==> src/rtl/seq_1011_gen.sv <==
// seq_1011_gen: serial frame generator that sends a latched pattern MSB first, rpt+1 times.
// Build option: define SEQ_GAP_EN to insert one idle GAP cycle between consecutive frames.
module seq_1011_gen #(
  parameter int unsigned PAT_W = 4,
  parameter int unsigned RPT_W = 4
) (
  input  logic             clk,
  input  logic             rst,
  input  logic             start,
  input  logic             abort,
  input  logic [PAT_W-1:0] pattern,
  input  logic [RPT_W-1:0] rpt,
  output logic             x,
  output logic             x_valid,
  output logic             busy,
  output logic             done
);

  localparam int unsigned IDX_W = (PAT_W > 1) ? $clog2(PAT_W) : 1;
  localparam logic [IDX_W-1:0] IDX_MSB = IDX_W'(PAT_W - 1);

`ifdef SEQ_GAP_EN
  typedef enum logic [1:0] {IDLE = 2'd0, SHIFT = 2'd1, GAP = 2'd2, DONE = 2'd3} state_t;
`else
  typedef enum logic [1:0] {IDLE = 2'd0, SHIFT = 2'd1, DONE = 2'd3} state_t;
`endif

  state_t           state_q, state_d;
  logic [PAT_W-1:0] pat_q, pat_d;
  logic [RPT_W-1:0] frames_q, frames_d;
  logic [IDX_W-1:0] idx_q, idx_d;
  logic             x_d, x_valid_d, busy_d, done_d;

  // State, latched request and registered outputs.
  always_ff @(posedge clk) begin
    if (rst) begin
      state_q  <= IDLE;
      pat_q    <= '0;
      frames_q <= '0;
      idx_q    <= '0;
      x        <= 1'b0;
      x_valid  <= 1'b0;
      busy     <= 1'b0;
      done     <= 1'b0;
    end else begin
      state_q  <= state_d;
      pat_q    <= pat_d;
      frames_q <= frames_d;
      idx_q    <= idx_d;
      x        <= x_d;
      x_valid  <= x_valid_d;
      busy     <= busy_d;
      done     <= done_d;
    end
  end

  // Next state and next output values; idx_q is the index of the bit now on x.
  always_comb begin
    state_d   = state_q;
    pat_d     = pat_q;
    frames_d  = frames_q;
    idx_d     = idx_q;
    x_d       = 1'b0;
    x_valid_d = 1'b0;
    busy_d    = 1'b0;
    done_d    = 1'b0;
    case (state_q)
      IDLE: begin
        if (start && !abort) begin
          state_d   = SHIFT;
          pat_d     = pattern;
          frames_d  = rpt;
          idx_d     = IDX_MSB;
          x_d       = pattern[PAT_W-1];
          x_valid_d = 1'b1;
          busy_d    = 1'b1;
        end
      end
      SHIFT: begin
        if (abort) begin
          state_d = IDLE;
        end else if (idx_q != '0) begin
          idx_d     = idx_q - IDX_W'(1);
          x_d       = pat_q[idx_d];
          x_valid_d = 1'b1;
          busy_d    = 1'b1;
        end else if (frames_q != '0) begin
          frames_d = frames_q - RPT_W'(1);
          busy_d   = 1'b1;
`ifdef SEQ_GAP_EN
          state_d  = GAP;
`else
          idx_d     = IDX_MSB;
          x_d       = pat_q[PAT_W-1];
          x_valid_d = 1'b1;
`endif
        end else begin
          state_d = DONE;
          busy_d  = 1'b1;
          done_d  = 1'b1;
        end
      end
`ifdef SEQ_GAP_EN
      GAP: begin
        if (abort) begin
          state_d = IDLE;
        end else begin
          state_d   = SHIFT;
          idx_d     = IDX_MSB;
          x_d       = pat_q[PAT_W-1];
          x_valid_d = 1'b1;
          busy_d    = 1'b1;
        end
      end
`endif
      DONE: begin
        state_d = IDLE;
      end
      default: begin
        state_d = IDLE;
      end
    endcase
  end

endmodule

==> config.mk <==
export PLATFORM = asap7
export DESIGN_NAME = seq_1011_gen
export DESIGN_NICKNAME = d
export VERILOG_FILES = /design/src/rtl/seq_1011_gen.sv
export SDC_FILE = /design/constraint.sdc
export NUM_CORES = 1
export LEC_CHECK = 0
export BUFFER_PORTS_ARGS = -buffer_cell BUFx2_ASAP7_75t_R
export CAP_MARGIN = 20
export CELL_PAD_IN_SITES_DETAIL_PLACEMENT = 1
export CELL_PAD_IN_SITES_GLOBAL_PLACEMENT = 2
export CORE_ASPECT_RATIO = 2
export CORE_MARGIN = 1
export CORE_UTILIZATION = 35
export CORNER = BC
export CTS_CLUSTER_DIAMETER = 5
export DETAILED_ROUTE_END_ITERATION = 16
export GPL_TIMING_DRIVEN = 0
export HOLD_SLACK_MARGIN = 12.0
export PLACE_DENSITY = 0.81
export REMOVE_ABC_BUFFERS = 1
export SETUP_SLACK_MARGIN = 2.0
export SLEW_MARGIN = 0
export SYNTH_ARGS = -nofsm -noshare
export SYNTH_HDL_FRONTEND = slang
export SYNTH_SLANG_ARGS = --single-unit
==> constraint.sdc <==
# times in ps, capacitances in fF
create_clock -name clk -period 210 [get_ports clk]
set_clock_uncertainty 20 [all_clocks]
set_input_delay 21 -clock clk [delete_from_list [all_inputs] [get_ports clk]]
set_output_delay 21 -clock clk [all_outputs]
set_load 5 [all_outputs]
==> impl_metrics.yaml, run 1 <==
clocking:
  worstSkewPairLatency_ps: 33
  cts_tree: "done"
  cts_buffers: 3
  clkTransAtPathRegs_ps: 22
  clock_path_buffers: 2
  h-tree-depth: 1
  root_buffer: "BUFx2"
  numClockSinks: 16
sta:
  fin_tns_setup_ps: 0
  layout_min_cycle_time_ps: 194
  worst_slew_pin_slew_ps: 75.2
  rsz0062_at_grt: "false"
  timing.final.crit_share: 0.926
  setup_violations: 0
  relSlewSlack: 0.765
  slew_viol_final: 0
  final-hold-violation-count: 0
  max_freq_ghz: 5.14
  fin_ws_ps: 15.6
floorplanning:
  pin_count: 16
  rows: 30
  fp.dieArea_sq_um: 64.7
  placeableCoreArea_sq_um: 33.7
  die_w_um: 6.21
  start_util: 0.368
  die_h_um: 10.4
detailed_routing:
  via_count: 995
  detail-route-antenna-nets: 0
  vias_per_cell: 5.18
  post_drt_wl_per_cell_um: 1.39
  m4_wirelength_um: 9
  drc_errors: 0
  dr_wl_m3_um: 154
  routed_wl_um: 266
  m2_length_um: 89
  drt_iter0_drc: 25
  first_pass_iters: 2
critical_path:
  end_kind: "flop"
  start_kind: "flop"
  critPathMaxStageDelay_ps: 70
  worstSetupPathType: "reg -> reg"
  cpMaxStageDelayCell: "DFFHQNx1"
  worstPathArrival_ps: 210
  cp.required_ps: 226
  r2r_start: "state_q[1]$_SDFFE_PP0P_"
  cp_max_fo: 11
  path_cells: "AND4x2 -> AO21x1 -> AOI211x1 -> BUFx2"
  startpoint: "state_q[1]$_SDFFE_PP0P_"
final_layout:
  layout-drive-gt1-share: 0.500
  antenna_cells: 0
  num-nets-final: 145
  area_delta_synth_final_pct: 33.8
hold_path:
  hold_start: "rst"
  worstHoldPathType: "in -> reg"
logic_synthesis:
  syn_inst: 97
  ys_ff_latch: 16
  netlist_area_sq_um: 12.4
  ys_seq_area_frac: 0.376
  synth_warnings: 1
  syn_avg_cell_area_sq_um: 0.128
  ys_types: 26
global_route:
  grt_pass1_wl_um: 443
  overflow: 0
  track_usage: 0.0547
  grt_start_max_net_pins: 13
  grt_pass1_vias: 1103
place:
  hpwlAfterDp_um: 199
  place_congestion: 0.507
  buffer_ports.inserted: 15
  dp_slack_ps: 15.2
pwr:
  ir_drop_uv: 3750
  power_density_nw_per_um2: 16300
  power.leakage_uw: 0.00939
job:
  drv_cap: 0
run_status:
  outcome: "finished clean"
per-layer routing:
| layer | share of wire | global-route usage | vias to the layer above |
|---|---|---|---|
| M1 | - | - | 417 |
| M2 | 0.33 | 0.0888 | 540 |
| M3 | 0.58 | 0.131 | 26 |
| M4 | 0.034 | 0.0139 | 12 |
| M5 | 0.045 | 0.0236 | 0 |
| M6 | 0 | 0 | 0 |
| M7 | 0 | 0 | - |
registers in the layout, summed over array words and instances (netlist names):
name	cells
frames_q	4
pat_q	4
idx_q	2
state_q	2
busy	1
done	1
x	1
x_valid	1
power by group:
group	leakage [uW]	switching [uW]	internal, uW	total, uW
registers	0.00261	6.75	124	131
clock network	0.000217	39.5	30.8	70.4
logic	0.00657	33.6	36.5	70.0
path summary, 6_finish.rpt:
| kind | endpoint | slack (ps) | cells past startpoint |
|---|---|---|---|
| max | frames_q[0]$_SDFFE_PP0P_ | 16 | 4 |
| min | frames_q[2]$_SDFFE_PP0P_ | 13 | 5 |
| max reg2reg | frames_q[0]$_SDFFE_PP0P_ | 16 | 4 |
| min reg2reg | frames_q[3]$_SDFFE_PP0P_ | 31 | 2 |
worst max-delay path: cells and delay by family (launching register included):
family,cells,cell delay [ps]
buffers and inverters,1,17
AO/OA/AOI/OAI,2,38
AND/OR/NAND/NOR,1,50
flip-flops,1,70
logic make-up after synthesis:
group / Yosys count / share of synthesized area
compound gates: 27 / 0.266
simple gates: 34 / 0.267
flops: 16 / 0.376
buf+inv: 20 / 0.0917
synthesized netlist by cell type:
master,count,area (sq um)
AND4x2,4,0.467
INVx3,1,0.0729
AND2x2,4,0.350
AO32x1,4,0.467
OA211x2,7,0.816
OA31x2,1,0.219
AO211x2,1,0.233
OR4x1,1,0.102
AO221x1,2,0.292
OR3x1,1,0.0875
OR5x1,2,0.233
OA21x2,5,0.510
NAND2x1,7,0.612
AND3x1,6,0.525
DFFHQNx1,16,4.67
AND4x1,1,0.102
INVx1,16,0.700
OAI22x1,1,0.146
NOR2x1,3,0.262
AND3x4,1,0.204
OR2x2,3,0.262
OR3x2,1,0.102
AO21x1,5,0.437
BUFx6f,2,0.292
AOI211x1,1,0.175
BUFx2,1,0.0729
layout make-up:
class	instances	area (sq um)
clock buffer	4	0.335
fill	279	17.1
inverter	17	0.773
multi-input combinational	61	6.60
sequential	16	4.67
tap	60	1.75
timing repair buffer	34	2.48
per-stage QoR:
stage	util	cell area (sq um)	instances	power (uW)	hold slack, ps
final	0.493	16.6	192	271	13.1
after global routing	0.493	16.6	192	280	13.5
after CTS	0.493	16.6	192	272	13.2
after detailed placement	0.442	14.9	169	198	15.1
after global placement	0.442	14.9	169	197	15.1
after floorplan	-	12.0	94	184	-3.74
timing repair:
action | 4_1_cts | 5_1_grt
hold endpoints to repair | 14 | 0
setup buffers | 0 | 0
resized for setup | 0 | 0
hold buffers | 19 | 0
placed cells by master, fill, tap and decap left out:
master	synthesis	routed
NAND2x1	7	7
INVx3	1	1
OR2x2	3	3
OR3x2	1	1
AND2x2	4	4
BUFx4f	0	1
OR3x1	1	1
AOI211x1	1	1
OR5x1	2	2
AO21x1	5	5
AND3x1	6	6
AO32x1	4	4
AND4x2	4	4
OR4x1	1	1
NOR2x1	3	3
AND4x1	1	1
OA21x2	5	5
OA31x2	1	1
AND3x4	1	1
BUFx2	1	37
AO221x1	2	2
DFFHQNx1	16	16
INVx1	16	16
OA211x2	7	7
OAI22x1	1	1
AO211x2	1	1
Note: power is estimated with default switching activity, not from simulation.
==> run 2: changes to the inputs <==
--- a/config.mk
+++ b/config.mk
@@ -7,17 +7,15 @@
 export LEC_CHECK = 0
 export BUFFER_PORTS_ARGS = -buffer_cell BUFx2_ASAP7_75t_R
 export CAP_MARGIN = 20
-export CELL_PAD_IN_SITES_DETAIL_PLACEMENT = 1
-export CELL_PAD_IN_SITES_GLOBAL_PLACEMENT = 2
-export CORE_ASPECT_RATIO = 2
-export CORE_MARGIN = 1
-export CORE_UTILIZATION = 35
+export CELL_PAD_IN_SITES_DETAIL_PLACEMENT = 0
+export CELL_PAD_IN_SITES_GLOBAL_PLACEMENT = 1
+export CORE_UTILIZATION = 43
 export CORNER = BC
 export CTS_CLUSTER_DIAMETER = 5
 export DETAILED_ROUTE_END_ITERATION = 16
 export GPL_TIMING_DRIVEN = 0
 export HOLD_SLACK_MARGIN = 12.0
-export PLACE_DENSITY = 0.81
+export PLACE_DENSITY_LB_ADDON = 0.1
 export REMOVE_ABC_BUFFERS = 1
 export SETUP_SLACK_MARGIN = 2.0
 export SLEW_MARGIN = 0
==> run 2 against run 1 <==
Against the previous run:
- cell count is 11% lower
- global-route usage is 0.11 points lower
- clock power is 2% lower
- wire length is 17% lower
- critical path depth is 1 lower
- fmax is 1.1% higher
- sequential cell count stayed put
- largest cell class unchanged
==> impl_metrics.yaml, run 2 (synthesized netlist as in run 1, its figures left out) <==
clocking:
  worstSkewPairLatency_ps: 32
  numClockSinks: 16
  cts_setup_buffers: 0
  h-tree-depth: 1
  cts_buffers: 3
  clkTransAtPathRegs_ps: 22
  clock_path_buffers: 2
  root_buffer: "BUFx2"
  cts_tree: "done"
critical_path:
  timing.rr.end: "idx_q[1]$_SDFFE_PP0P_"
  worstPathArrival_ps: 197
  worstSetupPathType: "reg -> reg"
  reg2reg_setup_slack_ps: 18
  end_kind: "flop"
  start_kind: "flop"
  cp.required_ps: 215
  setup.worst_path.end: "idx_q[1]$_SDFFE_PP0P_"
  r2r_start: "state_q[1]$_SDFFE_PP0P_"
  startpoint: "state_q[1]$_SDFFE_PP0P_"
  r2r_cells: 3
  cp_max_fo: 11
detailed_routing:
  detail-route-antenna-nets: 0
  drc_errors: 0
  via_count: 988
  post_drt_wl_per_cell_um: 1.29
  routed_wl_um: 220
  first_pass_iters: 2
  drt_iter0_drc: 17
  vias_per_cell: 5.81
global_route:
  grt_start_max_net_pins: 13
  overflow: 0
  track_usage: 0.0535
  grt_pass1_vias: 916
  grt_pass1_wl_um: 365
place:
  hpwlAfterDp_um: 160
  place_congestion: 0.462
  dp_slack_ps: 16.5
  buffer_ports.inserted: 15
final_layout:
  post-route-util: 0.588
  fillers: 158
  layout_commonest_cell: "BUFx2"
  final_cell_mix: "37 x BUFx2, 16 x INVx1, 16 x DFFHQNx1"
  antenna_cells: 0
  layout-drive-gt1-share: 0.500
  area_delta_synth_final_pct: 28.7
  reg_top3: "frames_q: 4 flops, pat_q: 4 flops"
  num-nets-final: 145
sta:
  rsz0062_at_grt: "false"
  fin_ws_ps: 17.7
  layout_min_cycle_time_ps: 192
  slew_viol_final: 0
  worst_slew_pin_slew_ps: 72.2
  timing.final.crit_share: 0.916
  fin_tns_setup_ps: 0
  setup_violations: 0
  relSlewSlack: 0.774
  max_freq_ghz: 5.20
  final-hold-violation-count: 0
floorplanning:
  rows: 19
  pin_count: 16
  fp.dieArea_sq_um: 54.3
  placeableCoreArea_sq_um: 27.1
  die_w_um: 7.37
  die_h_um: 7.37
  start_util: 0.457
job:
  drv_cap: 0
run_status:
  outcome: "finished clean"
pwr:
  ir_drop_uv: 8490
  power_density_nw_per_um2: 16900
  power.leakage_uw: 0.00939
hold_path:
  worstHoldPathType: "in -> reg"
## run 2: cell counts in the layout (fill, tap and decap cells not counted)
No cell type changed its count.
## run 2: what timing repair did
action / CTS / global route
resized for setup: 0 / 0
hold buffers: 19 / 0
hold endpoints to repair: 14 / 0
## run 2: critical path, stage by stage (launching register included)
cell and delay, ps:
DFFHQNx1 69, AND4x2 48, AO211x2 25, AND4x1 21
## run 2: power by group
part           total, uW  switching (uW)  internal, uW
registers            131            6.62           124
logic               69.2            32.7          36.4
clock network       69.0            38.2          30.8
## run 2: how the worst min path moves through the flow
stage	slack, ps	start	cells past startpoint	end
2_1_floorplan	-4	rst	1	frames_q[0]$_SDFFE_PP0P_
3_3_place_gp	15	rst	2	frames_q[0]$_SDFFE_PP0P_
3_5_place_dp	15	rst	2	frames_q[0]$_SDFFE_PP0P_
4_1_cts	13	rst	5	frames_q[0]$_SDFFE_PP0P_
5_1_grt	14	rst	5	frames_q[0]$_SDFFE_PP0P_
6_report	14	rst	5	frames_q[0]$_SDFFE_PP0P_
## run 2: area by class of cell
type | instances | area [sq um] | share of cell area
clock buffer | 4 | 0.335 | 0.0210
inverter | 17 | 0.773 | 0.0484
tap | 38 | 1.11 | 0.0694
multi-input combinational | 61 | 6.60 | 0.414
timing repair buffer | 34 | 2.48 | 0.155
sequential | 16 | 4.67 | 0.292
## run 2: stage by stage
stage | instance area [sq um] | hold WS [ps] | cells | power, uW
6_report | 16.0 | 14.2 | 170 | 269
5_1_grt | 16.0 | 14.4 | 170 | 275
2_1_floorplan | 12.0 | -3.74 | 94 | 184
3_5_place_dp | 14.2 | 15.0 | 147 | 197
4_1_cts | 16.0 | 13.3 | 170 | 269
3_3_place_gp | 14.2 | 14.8 | 147 | 196
## run 2: routing by layer
metal | global-route usage | wire, um | vias up
M1 | - | - | 417
M2 | 0.122 | 91 | 514
M3 | 0.102 | 100 | 48
M4 | 0.0247 | 22 | 9
M5 | 0.0131 | 5 | 0
M6 | 0 | 0 | 0
M7 | 0 | 0 | -
==> run 3: changes to the inputs <==
--- a/config.mk
+++ b/config.mk
@@ -16,6 +16,7 @@
 export GPL_TIMING_DRIVEN = 0
 export HOLD_SLACK_MARGIN = 12.0
 export PLACE_DENSITY_LB_ADDON = 0.1
+export RECOVER_POWER = 50
 export REMOVE_ABC_BUFFERS = 1
 export SETUP_SLACK_MARGIN = 2.0
 export SLEW_MARGIN = 0
==> run 3 against run 2 <==
Against the previous run:
- sequential share of layout area is essentially flat
- cell count did not move
- utilization fell by 0.054 points
- wire length unchanged
- power decreased by 0.10%
- final area hardly changed
- critical path type unchanged
- largest power group unchanged
==> impl_metrics.yaml, run 3 (synthesized netlist as in run 1, its figures left out) <==
detailed_routing:
  drc_errors: 0
  routed_wl_um: 220
  first_pass_iters: 2
  drt_iter0_drc: 14
  via_count: 1000
  detail-route-antenna-nets: 0
  post_drt_wl_per_cell_um: 1.29
  vias_per_cell: 5.88
global_route:
  grt_pass1_wl_um: 365
  overflow: 0
  grt_pass1_vias: 916
  grt_start_max_net_pins: 13
  track_usage: 0.0535
place:
  buffer_ports.inserted: 15
  place_congestion: 0.462
  placed_cell_area_sq_um: 14.2
  hpwlAfterDp_um: 160
floorplanning:
  start_util: 0.457
  rows: 19
  fp.dieArea_sq_um: 54.3
  placeableCoreArea_sq_um: 27.1
  die_h_um: 7.37
  pin_count: 16
  die_w_um: 7.37
final_layout:
  area_delta_synth_final_pct: 28.6
  antenna_cells: 0
  num-nets-final: 145
  layout_commonest_cell: "BUFx2"
  reg_top3: "frames_q: 4 flops, pat_q: 4 flops"
  final_cell_mix: "37 x BUFx2, 16 x INVx1, 16 x DFFHQNx1"
  layout-drive-gt1-share: 0.492
  design_area_sq_um: 16.0
clocking:
  root_buffer: "BUFx2"
  cts_tree: "done"
  worstSkewPairLatency_ps: 32
  cts_setup_buffers: 0
  numClockSinks: 16
  h-tree-depth: 1
  clkTransAtPathRegs_ps: 21
  clock_path_buffers: 2
  cts_buffers: 3
job:
  drv_cap: 0
sta:
  relSlewSlack: 0.774
  max_freq_ghz: 5.21
  setup_violations: 0
  final-hold-violation-count: 0
  slew_viol_final: 0
  fin_tns_setup_ps: 0
  layout_min_cycle_time_ps: 192
  rsz0062_at_grt: "false"
  worst_slew_pin_slew_ps: 72.4
  timing.final.crit_share: 0.915
critical_path:
  start_kind: "flop"
  end_kind: "flop"
  path_cells: "AND4x2 -> AO211x2 -> AND4x1"
  path_buf_inv: 0
  cp.required_ps: 215
  cp_max_fo: 11
  cp_top_family: "simple AND/OR/NAND/NOR gates"
  cpMaxStageDelayCell: "DFFHQNx1"
  worstPathArrival_ps: 197
  critPathMaxStageDelay_ps: 69
  worstSetupPathType: "reg -> reg"
pwr:
  power.leakage_uw: 0.00937
  power_density_nw_per_um2: 16900
  ir_drop_uv: 8470
  report.power.total_uw: 269
run_status:
  outcome: "finished clean"
hold_path:
  worstHoldPathType: "in -> reg"
run 3: cell count changes in the layout (fill, tap and decap cells not counted):
cell | previous run | this run
AND4x1 | 1 | 2
AND4x2 | 4 | 3
run 3: cell type report:
| class | instances | area, sq um |
|---|---|---|
| Sequential cell | 16 | 4.67 |
| Clock buffer | 4 | 0.335 |
| Tap cell | 38 | 1.11 |
| Timing Repair Buffer | 34 | 2.48 |
| Inverter | 17 | 0.773 |
| Multi-Input combinational cell | 61 | 6.59 |
| Fill cell | 158 | 11.2 |
run 3: what timing repair did:
action	in CTS	in global routing
hold buffers	19	0
resized for setup	0	0
hold endpoints to repair	14	0
run 3: metrics by stage:
| step | util | hold WS, ps | worst slack (ps) | std cells |
|---|---|---|---|---|
| 2_1_floorplan | - | -3.74 | 26.4 | 94 |
| 3_3_place_gp | 0.525 | 14.8 | 15.4 | 147 |
| 3_5_place_dp | 0.525 | 15.0 | 16.5 | 147 |
| 4_1_cts | 0.588 | 13.3 | 17.4 | 170 |
| 5_1_grt | 0.588 | 14.4 | 11.3 | 170 |
| 6_report | 0.588 | 14.3 | 17.9 | 170 |
run 3: worst paths after layout:
path / to / cells past startpoint / slack, ps / from
worst max-delay path: idx_q[1]$_SDFFE_PP0P_ / 3 / 18 / state_q[1]$_SDFFE_PP0P_
worst min-delay path: frames_q[0]$_SDFFE_PP0P_ / 5 / 14 / rst
worst max register to register: idx_q[1]$_SDFFE_PP0P_ / 3 / 18 / state_q[1]$_SDFFE_PP0P_
worst min register to register: frames_q[3]$_SDFFE_PP0P_ / 2 / 31 / frames_q[3]$_SDFFE_PP0P_
run 3: where the power goes:
group	switching [uW]	total, uW	leakage [uW]	internal [uW]
logic	32.8	69.1	0.00655	36.4
clock network	37.9	68.7	0.000217	30.8
registers	6.62	131	0.00261	124
run 3: worst register-to-register path, stage by stage (launching register included):
cell	delay [ps]
DFFHQNx1	69
AND4x2	49
AO211x2	26
AND4x1	21
run 3: layer usage:
layer,track usage,up-vias,routed length (um)
M5,0.0131,0,5
M4,0.0247,9,22
M3,0.102,44,101
M7,0,-,0
M6,0,0,0
M2,0.122,530,91
M1,-,417,-
